===== config.mk =====
export PLATFORM = asap7
export DESIGN_NAME = decoder_sweep_ctrl
export DESIGN_NICKNAME = d
export VERILOG_FILES = /design/src/rtl/decoder_sweep_pkg.sv /design/src/rtl/sweep_checker.sv /design/src/rtl/decoder_sweep_ctrl.sv
export SDC_FILE = /design/constraint.sdc
export NUM_CORES = 1
export LEC_CHECK = 0
export BUFFER_PORTS_ARGS = -buffer_cell BUFx2_ASAP7_75t_R
export CELL_PAD_IN_SITES_DETAIL_PLACEMENT = 1
export CELL_PAD_IN_SITES_GLOBAL_PLACEMENT = 2
export CORE_MARGIN = 0.75
export CORE_UTILIZATION = 41
export CORNER = TC
export CTS_CLUSTER_DIAMETER = 40
export DETAILED_ROUTE_END_ITERATION = 12
export PLACE_DENSITY = 0.89
export SLEW_MARGIN = 5
export SYNTH_ARGS = -nofsm -noshare
export SYNTH_HDL_FRONTEND = slang
export SYNTH_HIERARCHICAL = 1
export SYNTH_MINIMUM_KEEP_SIZE = 0
export SYNTH_SLANG_ARGS = --single-unit

===== constraint.sdc =====
# times in ps, capacitances in fF
create_clock -name clk -period 427 [get_ports clk]
set_input_delay 85.4 -clock clk [delete_from_list [all_inputs] [get_ports clk]]
set_output_delay 85.4 -clock clk [all_outputs]
set_load 1 [all_outputs]

===== src/rtl/decoder_sweep_pkg.sv =====
// Shared state encoding and golden truth-table constants for the decoder sweep sequencer.
package decoder_sweep_pkg;

  localparam int unsigned NUM_VEC = 32;

  // Golden F of (AB' + A'B)(C + D'); bit i is ABCD = i.
  localparam logic [15:0] GOLD_EN0_DEF = 16'h0000;
  localparam logic [15:0] GOLD_EN1_DEF = 16'h0DD0;

  typedef enum logic [2:0] {
    IDLE   = 3'd0,
    DRIVE  = 3'd1,
    SETTLE = 3'd2,
    SAMPLE = 3'd3,
    DONE   = 3'd4
  } sweep_state_t;

endpackage


===== src/rtl/sweep_checker.sv =====
// Compares each sampled F against the golden table and keeps the result word,
// the mismatch count and the first failing vector index.
module sweep_checker
  import decoder_sweep_pkg::*;
#(
  parameter logic [15:0] GOLD_EN0 = GOLD_EN0_DEF,
  parameter logic [15:0] GOLD_EN1 = GOLD_EN1_DEF
) (
  input  logic        clk,
  input  logic        rst_n,
  input  logic        clear,
  input  logic        sample_en,
  input  logic [4:0]  vec,
  input  logic        f_i,
  output logic [31:0] result,
  output logic [5:0]  mismatch_cnt,
  output logic [4:0]  first_fail_idx,
  output logic        fail_valid
);

  // Indexed by {en, abcd}, matching the layout of result.
  localparam logic [31:0] GOLD = {GOLD_EN1, GOLD_EN0};

  logic miss;
  assign miss = sample_en && (f_i != GOLD[vec]);

  always_ff @(posedge clk or negedge rst_n) begin
    if (!rst_n) begin
      result         <= '0;
      mismatch_cnt   <= '0;
      first_fail_idx <= '0;
      fail_valid     <= 1'b0;
    end else if (clear) begin
      result         <= '0;
      mismatch_cnt   <= '0;
      first_fail_idx <= '0;
      fail_valid     <= 1'b0;
    end else if (sample_en) begin
      result[vec] <= f_i;
      if (miss) begin
        mismatch_cnt <= mismatch_cnt + 6'd1;
        if (!fail_valid) begin
          first_fail_idx <= vec;
          fail_valid     <= 1'b1;
        end
      end
    end
  end

endmodule


===== src/rtl/decoder_sweep_ctrl.sv =====
// Sweeps en/ABCD through all 32 vectors of the decoder-based F unit, samples F after a
// programmable settle time and reports the truth table against golden masks.
module decoder_sweep_ctrl
  import decoder_sweep_pkg::*;
#(
  parameter int unsigned SETTLE_CYC = 2,  // legal range 1..15
  parameter logic [15:0] GOLD_EN0   = GOLD_EN0_DEF,
  parameter logic [15:0] GOLD_EN1   = GOLD_EN1_DEF
) (
  input  logic        clk,
  input  logic        rst_n,
  input  logic        start,
  input  logic        abort,
  input  logic        f_i,
  output logic        en_o,
  output logic [3:0]  abcd_o,
  output logic        busy,
  output logic        done,
  output logic        pass,
  output logic        aborted,
  output logic [31:0] result,
  output logic [5:0]  mismatch_cnt,
  output logic [4:0]  first_fail_idx,
  output logic        fail_valid,
  output logic [2:0]  state_dbg
);

  // Handshake: start is honoured only in IDLE (abort in the same cycle wins); busy is
  // high through DRIVE/SETTLE/SAMPLE; done pulses for the single DONE cycle, after
  // which every status output holds until the next accepted start.

  localparam logic [3:0] SETTLE_LOAD = 4'(SETTLE_CYC - 1);
  localparam logic [4:0] LAST_VEC    = 5'(NUM_VEC - 1);

  sweep_state_t state_q, state_d;
  logic [4:0]   vec_q, vec_d;
  logic [3:0]   settle_q, settle_d;
  logic [4:0]   drive_q, drive_d;
  logic         pass_q, pass_d;
  logic         aborted_q, aborted_d;
  logic         clear;
  logic         sample_en;

  always_ff @(posedge clk or negedge rst_n) begin
    if (!rst_n) begin
      state_q   <= IDLE;
      vec_q     <= '0;
      settle_q  <= '0;
      drive_q   <= '0;
      pass_q    <= 1'b0;
      aborted_q <= 1'b0;
    end else begin
      state_q   <= state_d;
      vec_q     <= vec_d;
      settle_q  <= settle_d;
      drive_q   <= drive_d;
      pass_q    <= pass_d;
      aborted_q <= aborted_d;
    end
  end

  always_comb begin
    state_d   = state_q;
    vec_d     = vec_q;
    settle_d  = settle_q;
    drive_d   = drive_q;
    pass_d    = pass_q;
    aborted_d = aborted_q;
    clear     = 1'b0;
    sample_en = 1'b0;

    case (state_q)
      IDLE: begin
        drive_d = '0;
        if (start && !abort) begin
          clear     = 1'b1;
          vec_d     = '0;
          pass_d    = 1'b0;
          aborted_d = 1'b0;
          state_d   = DRIVE;
        end
      end
      DRIVE: begin
        settle_d = SETTLE_LOAD;
        state_d  = SETTLE;
      end
      SETTLE: begin
        if (settle_q == 4'd0) state_d = SAMPLE;
        else                  settle_d = settle_q - 4'd1;
      end
      SAMPLE: begin
        sample_en = 1'b1;
        if (vec_q == LAST_VEC) begin
          drive_d = '0;
          state_d = DONE;
        end else begin
          // The next vector is registered now so it is already on the pins during DRIVE.
          vec_d   = vec_q + 5'd1;
          drive_d = vec_q + 5'd1;
          state_d = DRIVE;
        end
      end
      DONE: begin
        // mismatch_cnt already holds the last SAMPLE update by this cycle.
        pass_d  = (mismatch_cnt == 6'd0) && !aborted_q;
        state_d = IDLE;
      end
      default: state_d = IDLE;
    endcase

    // Abort overrides the active states; a SAMPLE cut short records nothing.
    if (abort && (state_q == DRIVE || state_q == SETTLE || state_q == SAMPLE)) begin
      sample_en = 1'b0;
      vec_d     = vec_q;
      drive_d   = '0;
      aborted_d = 1'b1;
      pass_d    = 1'b0;
      state_d   = DONE;
    end
  end

  sweep_checker #(
    .GOLD_EN0 (GOLD_EN0),
    .GOLD_EN1 (GOLD_EN1)
  ) u_checker (
    .clk            (clk),
    .rst_n          (rst_n),
    .clear          (clear),
    .sample_en      (sample_en),
    .vec            (vec_q),
    .f_i            (f_i),
    .result         (result),
    .mismatch_cnt   (mismatch_cnt),
    .first_fail_idx (first_fail_idx),
    .fail_valid     (fail_valid)
  );

  assign {en_o, abcd_o} = drive_q;
  assign busy      = (state_q == DRIVE) || (state_q == SETTLE) || (state_q == SAMPLE);
  assign done      = (state_q == DONE);
  assign pass      = pass_q;
  assign aborted   = aborted_q;
  assign state_dbg = state_q;

endmodule

==> results.md, run 1 <==
- Status: finished clean
- Fin Hold WS: 46.63 ps
- # Max-Cap Violations: 0
- Overall routed net length: 1100 um
- Clk network pwr share: 0.365
- End-of-flow core utilization: 0.4826
- Number of port buffers: 60
- Power share of the combinational group: 0.251
- Clock-pin slew reported for the worst setup and hold paths after clock tree synthesis: approximately 20 ps
- Total I/O pin count: between 60 and 70
- Transition time at the pin with the least slew margin: 147.0 ps
- Seq pwr share: 0.384
- Clock Latency Late Sink: 61 ps
- Top FF cell, synth: DFFASRHQNx1
- Peak per-stage delay on the critical path: 90 ps
- Non-Filler Cell Area, Final: around 62 um^2
- Top Layer Used: M5
- Yosys warnings: 33
- Placement Setup Slack: 66.13 ps
- Number of nets with antenna violations after detailed routing: 0
- WP data required: between 400 and 500 ps
- Number of clock sinks: between 60 and 70
- Detailed-routing iteration count for the pre-antenna-repair pass: 4
- Sw power: 121.3 uW
- Largest net degree at the start of global routing: 43
- Count of buffering cells on the critical path with inverters included: 1
- Unrepaired setup endpoints after global routing: no
- Relative area change from synthesis to final layout: 16.03%
- Total count of hold-check failures in the final report: 0
- Library cell contributing the largest single delay on the critical path: DFFASRHQNx1
- Ratio of final minimum period to clock period: 0.8487
- Post-cts gate resize count: 0
- WL M4: around 77 um
- Largest driver fanout on the critical path: 10
- Most numerous cell on the critical path: AND3x1
- Overall global routing resource usage: 0.08454
- Power density relative to cell area: 5397 nW/um^2
- Last weighted congestion value of the routability-driven placer: between 0.5 and 0.6
- Time the final worst path needs with I/O delays and setup: approximately 360 ps
- TritonCTS Buffers: 9
- Sum of routed wire segments on M2: 428 um
- Drc violations: 0
- Internal power summed over all cells: 215.2 uW
- Average wire per standard cell: 1.843 um
- Placed standard-cell area: 60.77 um^2
- Number of failing setup endpoints in the final timing report: 0
- Height of the die: ~13 um
- Die ar.: approximately 170 um^2
- Die span in x: ~13 um
- Type of origin of the critical path: register
- Wire length of the first global-routing pass: 1816 um
- Number of max-slew violations in the final report: 0
- Fraction of final layout cells with drive strength greater than 1: 0.2495
- Leak pwr: between 40 and 50 nW
- Vias per cell: about 6.6
- Number of setup buffers added after CTS: 0
- Bufs on Longest Clock Path: 2
- Worst setup margin: 64.61 ps
- Critical Path, Cell by Cell: NOR2x1 > AND3x1 > INVx2 > OR3x1 > OR5x1 > AND3x1
- HPWL after DPL: approximately 800 um
- Count of H-tree levels built during CTS: 3
- Post-CTS Hold Fix Bufs: 0
- Final setup TNS: 0 ps
- Average cell area after synthesis: 0.1324 um^2
- Master cell of the clock root buffer: BUFx4
- Register area share after synthesis: 0.4444
- Critical path type: reg2reg
- Post-synthesis async set-or-reset flop share: 1.000
- Total number of vias: roughly 3,900
- Largest delay contributor family on the critical path: simple AND/OR/NAND/NOR gates
- Type of element capturing the critical path: register
- Effective utilization at floorplan: 0.4159
- Via count of the first global-routing pass: 3,821
- Diodes inserted: 0
- Remaining max-slew budget at the tightest pin: 0.5405
- GRT Residual Overflow: 0
- Placement row count: 42
- Fmax achieved: 2759 MHz
- Count of nets after finishing: 514
- Routed length on M3: 563 um
- Floorplan Core Area: 129.2 um^2
- Worst EP arrival: 417 ps
- Distinct cell type count of the synthesized netlist: 35
- CTS tree: done
- Switching portion of total power: 0.3605
- IR Drop Worst-Case VDD: just under 2 mV
- Worst Clk Skew: 3.755 ps
- Netlist area before placement: 53.74 um^2
- Number of instances in the synthesized netlist: just over 400
- Overall power after layout: 336.6 uW
- Post-synthesis sequential element count: 63
- Final non-filler cell total: 597
- Detailed Route Iter0 Violations: 109
- Placed Instances: between 500 and 600
- Class of the worst hold path: in2async
-- cell families (layout without fill, tap and decap cells) --
| kind of cell | after synthesis | in the layout | synth area share |
|---|---|---|---|
| other cells | 2 | 63 | 0.001628 |
| simple gates | 129 | 129 | 0.2165 |
| buf+inv | 107 | 153 | 0.1156 |
| flops | 63 | 63 | 0.4444 |
| xor+xnor | 6 | 6 | 0.01845 |
| compound gates | 99 | 99 | 0.2035 |
-- placed cells by master, fill, tap and decap left out, types with 3 or more instances in the layout --
master,instances
BUFx3,5
INVx1,71
OR5x1,6
BUFx2,64
OR4x1,6
AND3x1,37
OAI21x1,24
AO32x1,3
AO21x1,34
BUFx4,9
OA21x2,3
NOR2x1,16
AND4x1,3
AOI22x1,3
OR3x1,26
OA211x2,21
TIEHIx1,63
AND2x2,10
NAND2x1,21
DFFASRHQNx1,63
AOI21x1,5
-- worst reg2reg max path, stage by stage, from the launching register on --
cell         delay, ps
DFFASRHQNx1         90
NOR2x1              42
AND3x1              58
INVx2               28
OR3x1               63
OR5x1               57
AND3x1              19
-- sequential cells by signal, indices dropped and copies added (netlist names) --
| register | count |
|---|---|
| settle_q | 4 |
| u_checker/mismatch_cnt | 6 |
| u_checker/first_fail_idx | 5 |
| u_checker/result | 32 |
| vec_q | 5 |
| pass | 1 |
| drive_q | 5 |
| state_dbg | 3 |
| aborted | 1 |
| u_checker/fail_valid | 1 |
-- layout make-up --
class	count	area, um^2
clock buffers	15	1.589
well taps	84	2.449
multi-input cells	234	23.56
tie cells	63	2.756
fillers	913	66.85
flip-flops and latches	63	23.88
repair buffers	66	4.957
inverters	72	3.164
-- Yosys cell counts, types with 2 or more instances --
cell type,n,area share
OR4x1,6,0.011
BUFx6f,3,0.0081
OR3x1,26,0.042
INVx1,71,0.058
XNOR2x1,2,0.0065
AO21x1,34,0.055
OR5x1,6,0.013
OA21x2,3,0.0057
OAI21x1,24,0.052
BUFx3,7,0.011
AND3x1,37,0.060
BUFx2,21,0.028
AND4x1,3,0.0057
AND2x2,10,0.016
BUFx4f,4,0.0087
NAND2x1,21,0.034
TIEHIx1,2,0.0016
XOR2x2,2,0.0060
OR2x2,2,0.0033
AO32x1,3,0.0065
DFFASRHQNx1,63,0.44
XNOR2x2,2,0.0060
NOR2x1,16,0.026
AOI22x1,3,0.0081
AOI21x1,5,0.011
OA211x2,21,0.046
-- power by group through the flow --
stage | combinational, mW | sequential (mW) | clock, mW
after floorplan | 0.0735 | 0.128 | 0
after global placement | 0.0827 | 0.132 | 0
after detailed placement | 0.0842 | 0.132 | 0
after CTS | 0.0845 | 0.129 | 0.125
after global routing | 0.0890 | 0.130 | 0.131
final | 0.0843 | 0.129 | 0.123
-- final timing paths --
check,from,end,slack (ps),depth (start not counted)
worst max-delay path,state_dbg[1]$_DFFE_PN0P_,u_checker/result[27]$_DFFE_PN0P_,65,6
worst min-delay path,rst_n,drive_q[3]$_DFFE_PN0P_,47,1
worst max register to register,state_dbg[1]$_DFFE_PN0P_,u_checker/result[27]$_DFFE_PN0P_,65,6
worst min register to register,settle_q[3]$_DFFE_PN0P_,settle_q[3]$_DFFE_PN0P_,57,1
max in group asynchronous,rst_n,u_checker/result[24]$_DFFE_PN0P_,287,2
min in group clk,abort,state_dbg[2]$_DFFE_PN0P_,56,2
-- routing by layer --
layer  global-route usage  vias to the layer above
M1                      -                     1489
M2                 0.1882                     2205
M3                 0.1742                      189
M4                0.02551                       36
M5                0.02448                        0
M6                      0                        0
M7                      0                        -
Note: power is estimated with default switching activity, not from simulation.
==> run 2: changes to the inputs <==
--- a/config.mk
+++ b/config.mk
@@ -5,15 +5,16 @@
 export SDC_FILE = /design/constraint.sdc
 export NUM_CORES = 1
 export LEC_CHECK = 0
+export ABC_AREA = 1
 export BUFFER_PORTS_ARGS = -buffer_cell BUFx2_ASAP7_75t_R
 export CELL_PAD_IN_SITES_DETAIL_PLACEMENT = 1
 export CELL_PAD_IN_SITES_GLOBAL_PLACEMENT = 2
 export CORE_MARGIN = 0.75
-export CORE_UTILIZATION = 41
+export CORE_UTILIZATION = 34
 export CORNER = TC
 export CTS_CLUSTER_DIAMETER = 40
 export DETAILED_ROUTE_END_ITERATION = 12
-export PLACE_DENSITY = 0.89
+export PLACE_DENSITY = 0.79
 export SLEW_MARGIN = 5
 export SYNTH_ARGS = -nofsm -noshare
 export SYNTH_HDL_FRONTEND = slang
==> constraint.sdc (replaced) <==
# times in ps, capacitances in fF
create_clock -name clk -period 310 [get_ports clk]
set_input_delay 62 -clock clk [delete_from_list [all_inputs] [get_ports clk]]
set_output_delay 62 -clock clk [all_outputs]
set_load 1 [all_outputs]
==> results.md, run 2 <==
- Status: finished clean (unchanged)
- Overall global routing resource usage: 0.07346 (was 0.08454)
- Placement row count: 46 (was 42)
- Critical path type: reg2out (was reg2reg)
- Post-synthesis sequential element count: 63 (unchanged)
- Register area share after synthesis: 0.4334 (was 0.4444)
- Largest Register: u_checker/result (unchanged)
- Count of buffering cells on the critical path with inverters included: 3 (was 1)
- Fmax achieved: 3342 MHz
- Type of element capturing the critical path: primary output (was register)
- Post-CTS Hold Fix Bufs: 0 (unchanged)
- Average wire per standard cell: 1.756 um (was 1.843 um)
- Total count of hold-check failures in the final report: 0 (unchanged)
- Total I/O pin count: 61 (unchanged)
- HPWL after DPL: 865.4 um (was 800.4 um)
- Leak pwr: 51.20 nW (was 47.89 nW)
- Vias per cell: 5.925 (was 6.564)
- Number of instances in the synthesized netlist: 415 (was 406)
- Relative area change from synthesis to final layout: 21.28% (was 16.03%)
- Detailed Route Iter0 Violations: 63 (was 109)
- Number of max-slew violations in the final report: 0 (unchanged)
- Average cell area after synthesis: 0.1328 um^2 (was 0.1324 um^2)
- Effective utilization at floorplan: 0.3496 (was 0.4159)
- Die span in x: 14.23 um (was 12.95 um)
- Xor/xnor cell area share of the yosys netlist: 0.01217 (was 0.01845)
- Overall power after layout: 805.1 uW (was 336.6 uW)
- Detailed-routing iteration count for the pre-antenna-repair pass: 3 (was 4)
- Bufs on Longest Clock Path: 2 (unchanged)
- Largest net degree at the start of global routing: 43 (unchanged)
- Class of the worst hold path: in2async (unchanged)
- Count of nets after finishing: 551 (was 514)
- Largest delay contributor family on the critical path: buffers and inverters (was simple AND/OR/NAND/NOR gates)
- Floorplan Core Area: 157.6 um^2 (was 129.2 um^2)
- Master cell of the clock root buffer: BUFx4 (unchanged)
- Registers with the highest flip-flop counts: u_checker/result x32, u_checker/mismatch_cnt x6 (unchanged)
- FF-to-FF path depth: 8 (was 6)
- Leading cell type in the layout, fill and taps excluded: INVx1 (unchanged)
- Time the final worst path needs with I/O delays and setup: approximately 300 ps
- CTS tree: done (unchanged)
- TritonCTS Buffers: 9 (unchanged)
- Library cell contributing the largest single delay on the critical path: DFFASRHQNx1 (unchanged)
- Last weighted congestion value of the routability-driven placer: 0.5271 (was 0.5393)
- Unrepaired setup endpoints after global routing: no (unchanged)
- Worst setup path startpoint: state_dbg[1]$_DFFE_PN0P_ (unchanged)
- Height of the die: 14.23 um (was 12.95 um)
- Number of cells on the critical path: 5 (was 6)
- Diodes inserted: 0 (unchanged)
- Adder and majority cell fraction of the synthesized area: 0 (unchanged)
- Critical Path, Cell by Cell: BUFx3 > NAND2x2 > BUFx6f > AND2x2 > BUFx2 (was NOR2x1 > AND3x1 > INVx2 > OR3x1 > OR5x1 > AND3x1)
- Distinct cell type count of the synthesized netlist: 32 (was 35)
- Portion of synthesized cell area occupied by the leading cell type: 0.4334 (was 0.4444)
- Worst Clk Skew: 3.737 ps (was 3.755 ps)
- Leading cell types by total area after synthesis: DFFASRHQNx1 43%, INVx1 6.8%, OAI21x1 6.1% (was DFFASRHQNx1 44%, AND3x1 6.0%, INVx1 5.8%)
- Overall routed net length: 1129 um (was 1100 um)
- Remaining max-slew budget at the tightest pin: 0.6685 (was 0.5405)
- End-of-flow core utilization: 0.4240 (was 0.4826)
- Netlist area before placement: 55.10 um^2 (was 53.74 um^2)
- WP data required: 248 ps (was 482 ps)
- Number of clock sinks: 63 (unchanged)
- IR Drop Worst-Case VDD: 3.383 mV (was 1.967 mV)
- # Max-Cap Violations: 0 (unchanged)
- Largest driver fanout on the critical path: 6 (was 10)
- Fin Hold WS: 7.467 ps (was 46.63 ps)
- Final setup TNS: 0 ps (unchanged)
- Clock Latency Late Sink: 62 ps (was 61 ps)
- Clock-pin slew reported for the worst setup and hold paths after clock tree synthesis: 23 ps (was 20 ps)
- Main combinational cell family by area after synthesis: simple AND/OR/NAND/NOR gates (unchanged)
- Via count of the first global-routing pass: 3,840 (was 3,821)
- Total number of vias: 3,810 (was 3,919)
- Count of H-tree levels built during CTS: 3 (unchanged)
- GRT Residual Overflow: 0 (unchanged)
- Post-synthesis compound-gate area fraction: 0.1733 (was 0.2035)
- Die ar.: 202.5 um^2 (was 167.7 um^2)
- Type of origin of the critical path: register (unchanged)
- Synthesized-area fraction occupied by and/or/nand/nor cells: 0.2731 (was 0.2165)
- Worst EP arrival: 237 ps (was 417 ps)
- Top FF cell, synth: DFFASRHQNx1 (unchanged)
- Number of failing setup endpoints in the final timing report: 0 (unchanged)
- Yosys warnings: 33 (unchanged)
- Transition time at the pin with the least slew margin: 106.1 ps (was 147.0 ps)
- Post-synthesis async set-or-reset flop share: 1.000 (unchanged)
- Fraction of final layout cells with drive strength greater than 1: 0.2595 (was 0.2495)
- Ratio of final minimum period to clock period: 0.9651
- Peak per-stage delay on the critical path: 67 ps (was 90 ps)
- Number of port buffers: 60 (unchanged)
- Max FFs per register: 32 (unchanged)
- Most frequent cell after synthesis: INVx1 (unchanged)
- Worst reg2reg startpoint: state_dbg[2]$_DFFE_PN0P_ (was state_dbg[1]$_DFFE_PN0P_)
- Number of nets with antenna violations after detailed routing: 0 (unchanged)
- Drc violations: 0 (unchanged)
- Yosys top cell by area: DFFASRHQNx1 (unchanged)
- Filler cell count in the final layout: 1,049 (was 913)
- Wire length of the first global-routing pass: 1844 um (was 1816 um)
- Power density relative to cell area: 12,050 nW/um^2 (was 5397 nW/um^2)
- Most frequent cells in the layout: 86 x INVx1, 63 x DFFASRHQNx1, 63 x TIEHIx1 (was 71 x INVx1, 64 x BUFx2, 63 x DFFASRHQNx1, 63 x TIEHIx1, 37 x AND3x1)
- Most common library cells after synthesis: 86 x INVx1, 63 x DFFASRHQNx1, 38 x NAND2x1, 37 x NOR2x1, 29 x OAI21x1 (was 71 x INVx1, 63 x DFFASRHQNx1, 37 x AND3x1, 34 x AO21x1, 26 x OR3x1)
## run 2: cell families after synthesis
logic type / count (synthesis)
buffers and inverters: 109
AO/OA/AOI/OAI: 85
AND/OR/NAND/NOR: 152
XOR/XNOR: 4
other: 2
flip-flops: 63
## run 2: worst reg2reg max path, stage delays in order (launching register included)
cell,delay (ps)
DFFASRHQNx1,65
BUFx3,33
INVx2,19
NOR2x2,20
AND2x2,30
BUFx4,52
NOR2x1,28
OAI21x1,18
NAND2x2,13
## run 2: layout make-up
class	count	area (um^2)	share of cell area
Inverter	89	3.937	0.05891
Clock inverter	1	0.07290	0.001091
Sequential cell	63	23.88	0.3574
Multi-Input combinational cell	241	25.34	0.3792
Tie cell	63	2.756	0.04124
Tap cell	92	2.683	0.04015
Timing Repair Buffer	79	6.226	0.09317
Clock buffer	15	1.925	0.02880
## run 2: power by group
| group | internal, mW | switching (mW) |
|---|---|---|
| combinational | 0.142 | 0.231 |
| clock | 0.115 | 0.0877 |
| sequential | 0.204 | 0.0255 |
## run 2: repair_timing
| item | in CTS | in global routing |
|---|---|---|
| endpoints found under the setup margin | 2 | 8 |
| gates resized for setup | 1 | 3 |
| setup buffers | 1 | 1 |
## run 2: through the flow
stage | area [um^2] | std cells | worst slack (ps)
after floorplan | 57.82 | 476 | 3.067
after global placement | 64.56 | 625 | 19.31
after detailed placement | 64.56 | 625 | 15.50
after CTS | 66.67 | 642 | 0.2986
after global routing | 66.82 | 643 | 0.7015
final | 66.82 | 643 | 10.82
## run 2: final timing paths
check / endpoint / slack (ps)
max: busy / 11
min: u_checker/result[25]$_DFFE_PN0P_ / 7
max reg2reg: u_checker/first_fail_idx[4]$_DFFE_PN0P_ / 14
min reg2reg: settle_q[3]$_DFFE_PN0P_ / 55
max in group asynchronous: settle_q[2]$_DFFE_PN0P_ / 209
min in group clk: vec_q[0]$_DFFE_PN0P_ / 36
## run 2: per-layer routing
metal | vias to the layer above | routed length [um] | part of all wire | global-route usage
M1 | 1478 | - | - | -
M2 | 2173 | 462 | 0.41 | 0.1592
M3 | 126 | 564 | 0.50 | 0.1517
M4 | 33 | 67 | 0.059 | 0.01973
M5 | 0 | 35 | 0.031 | 0.02714
M6 | 0 | 0 | 0 | 0
M7 | - | 0 | 0 | 0
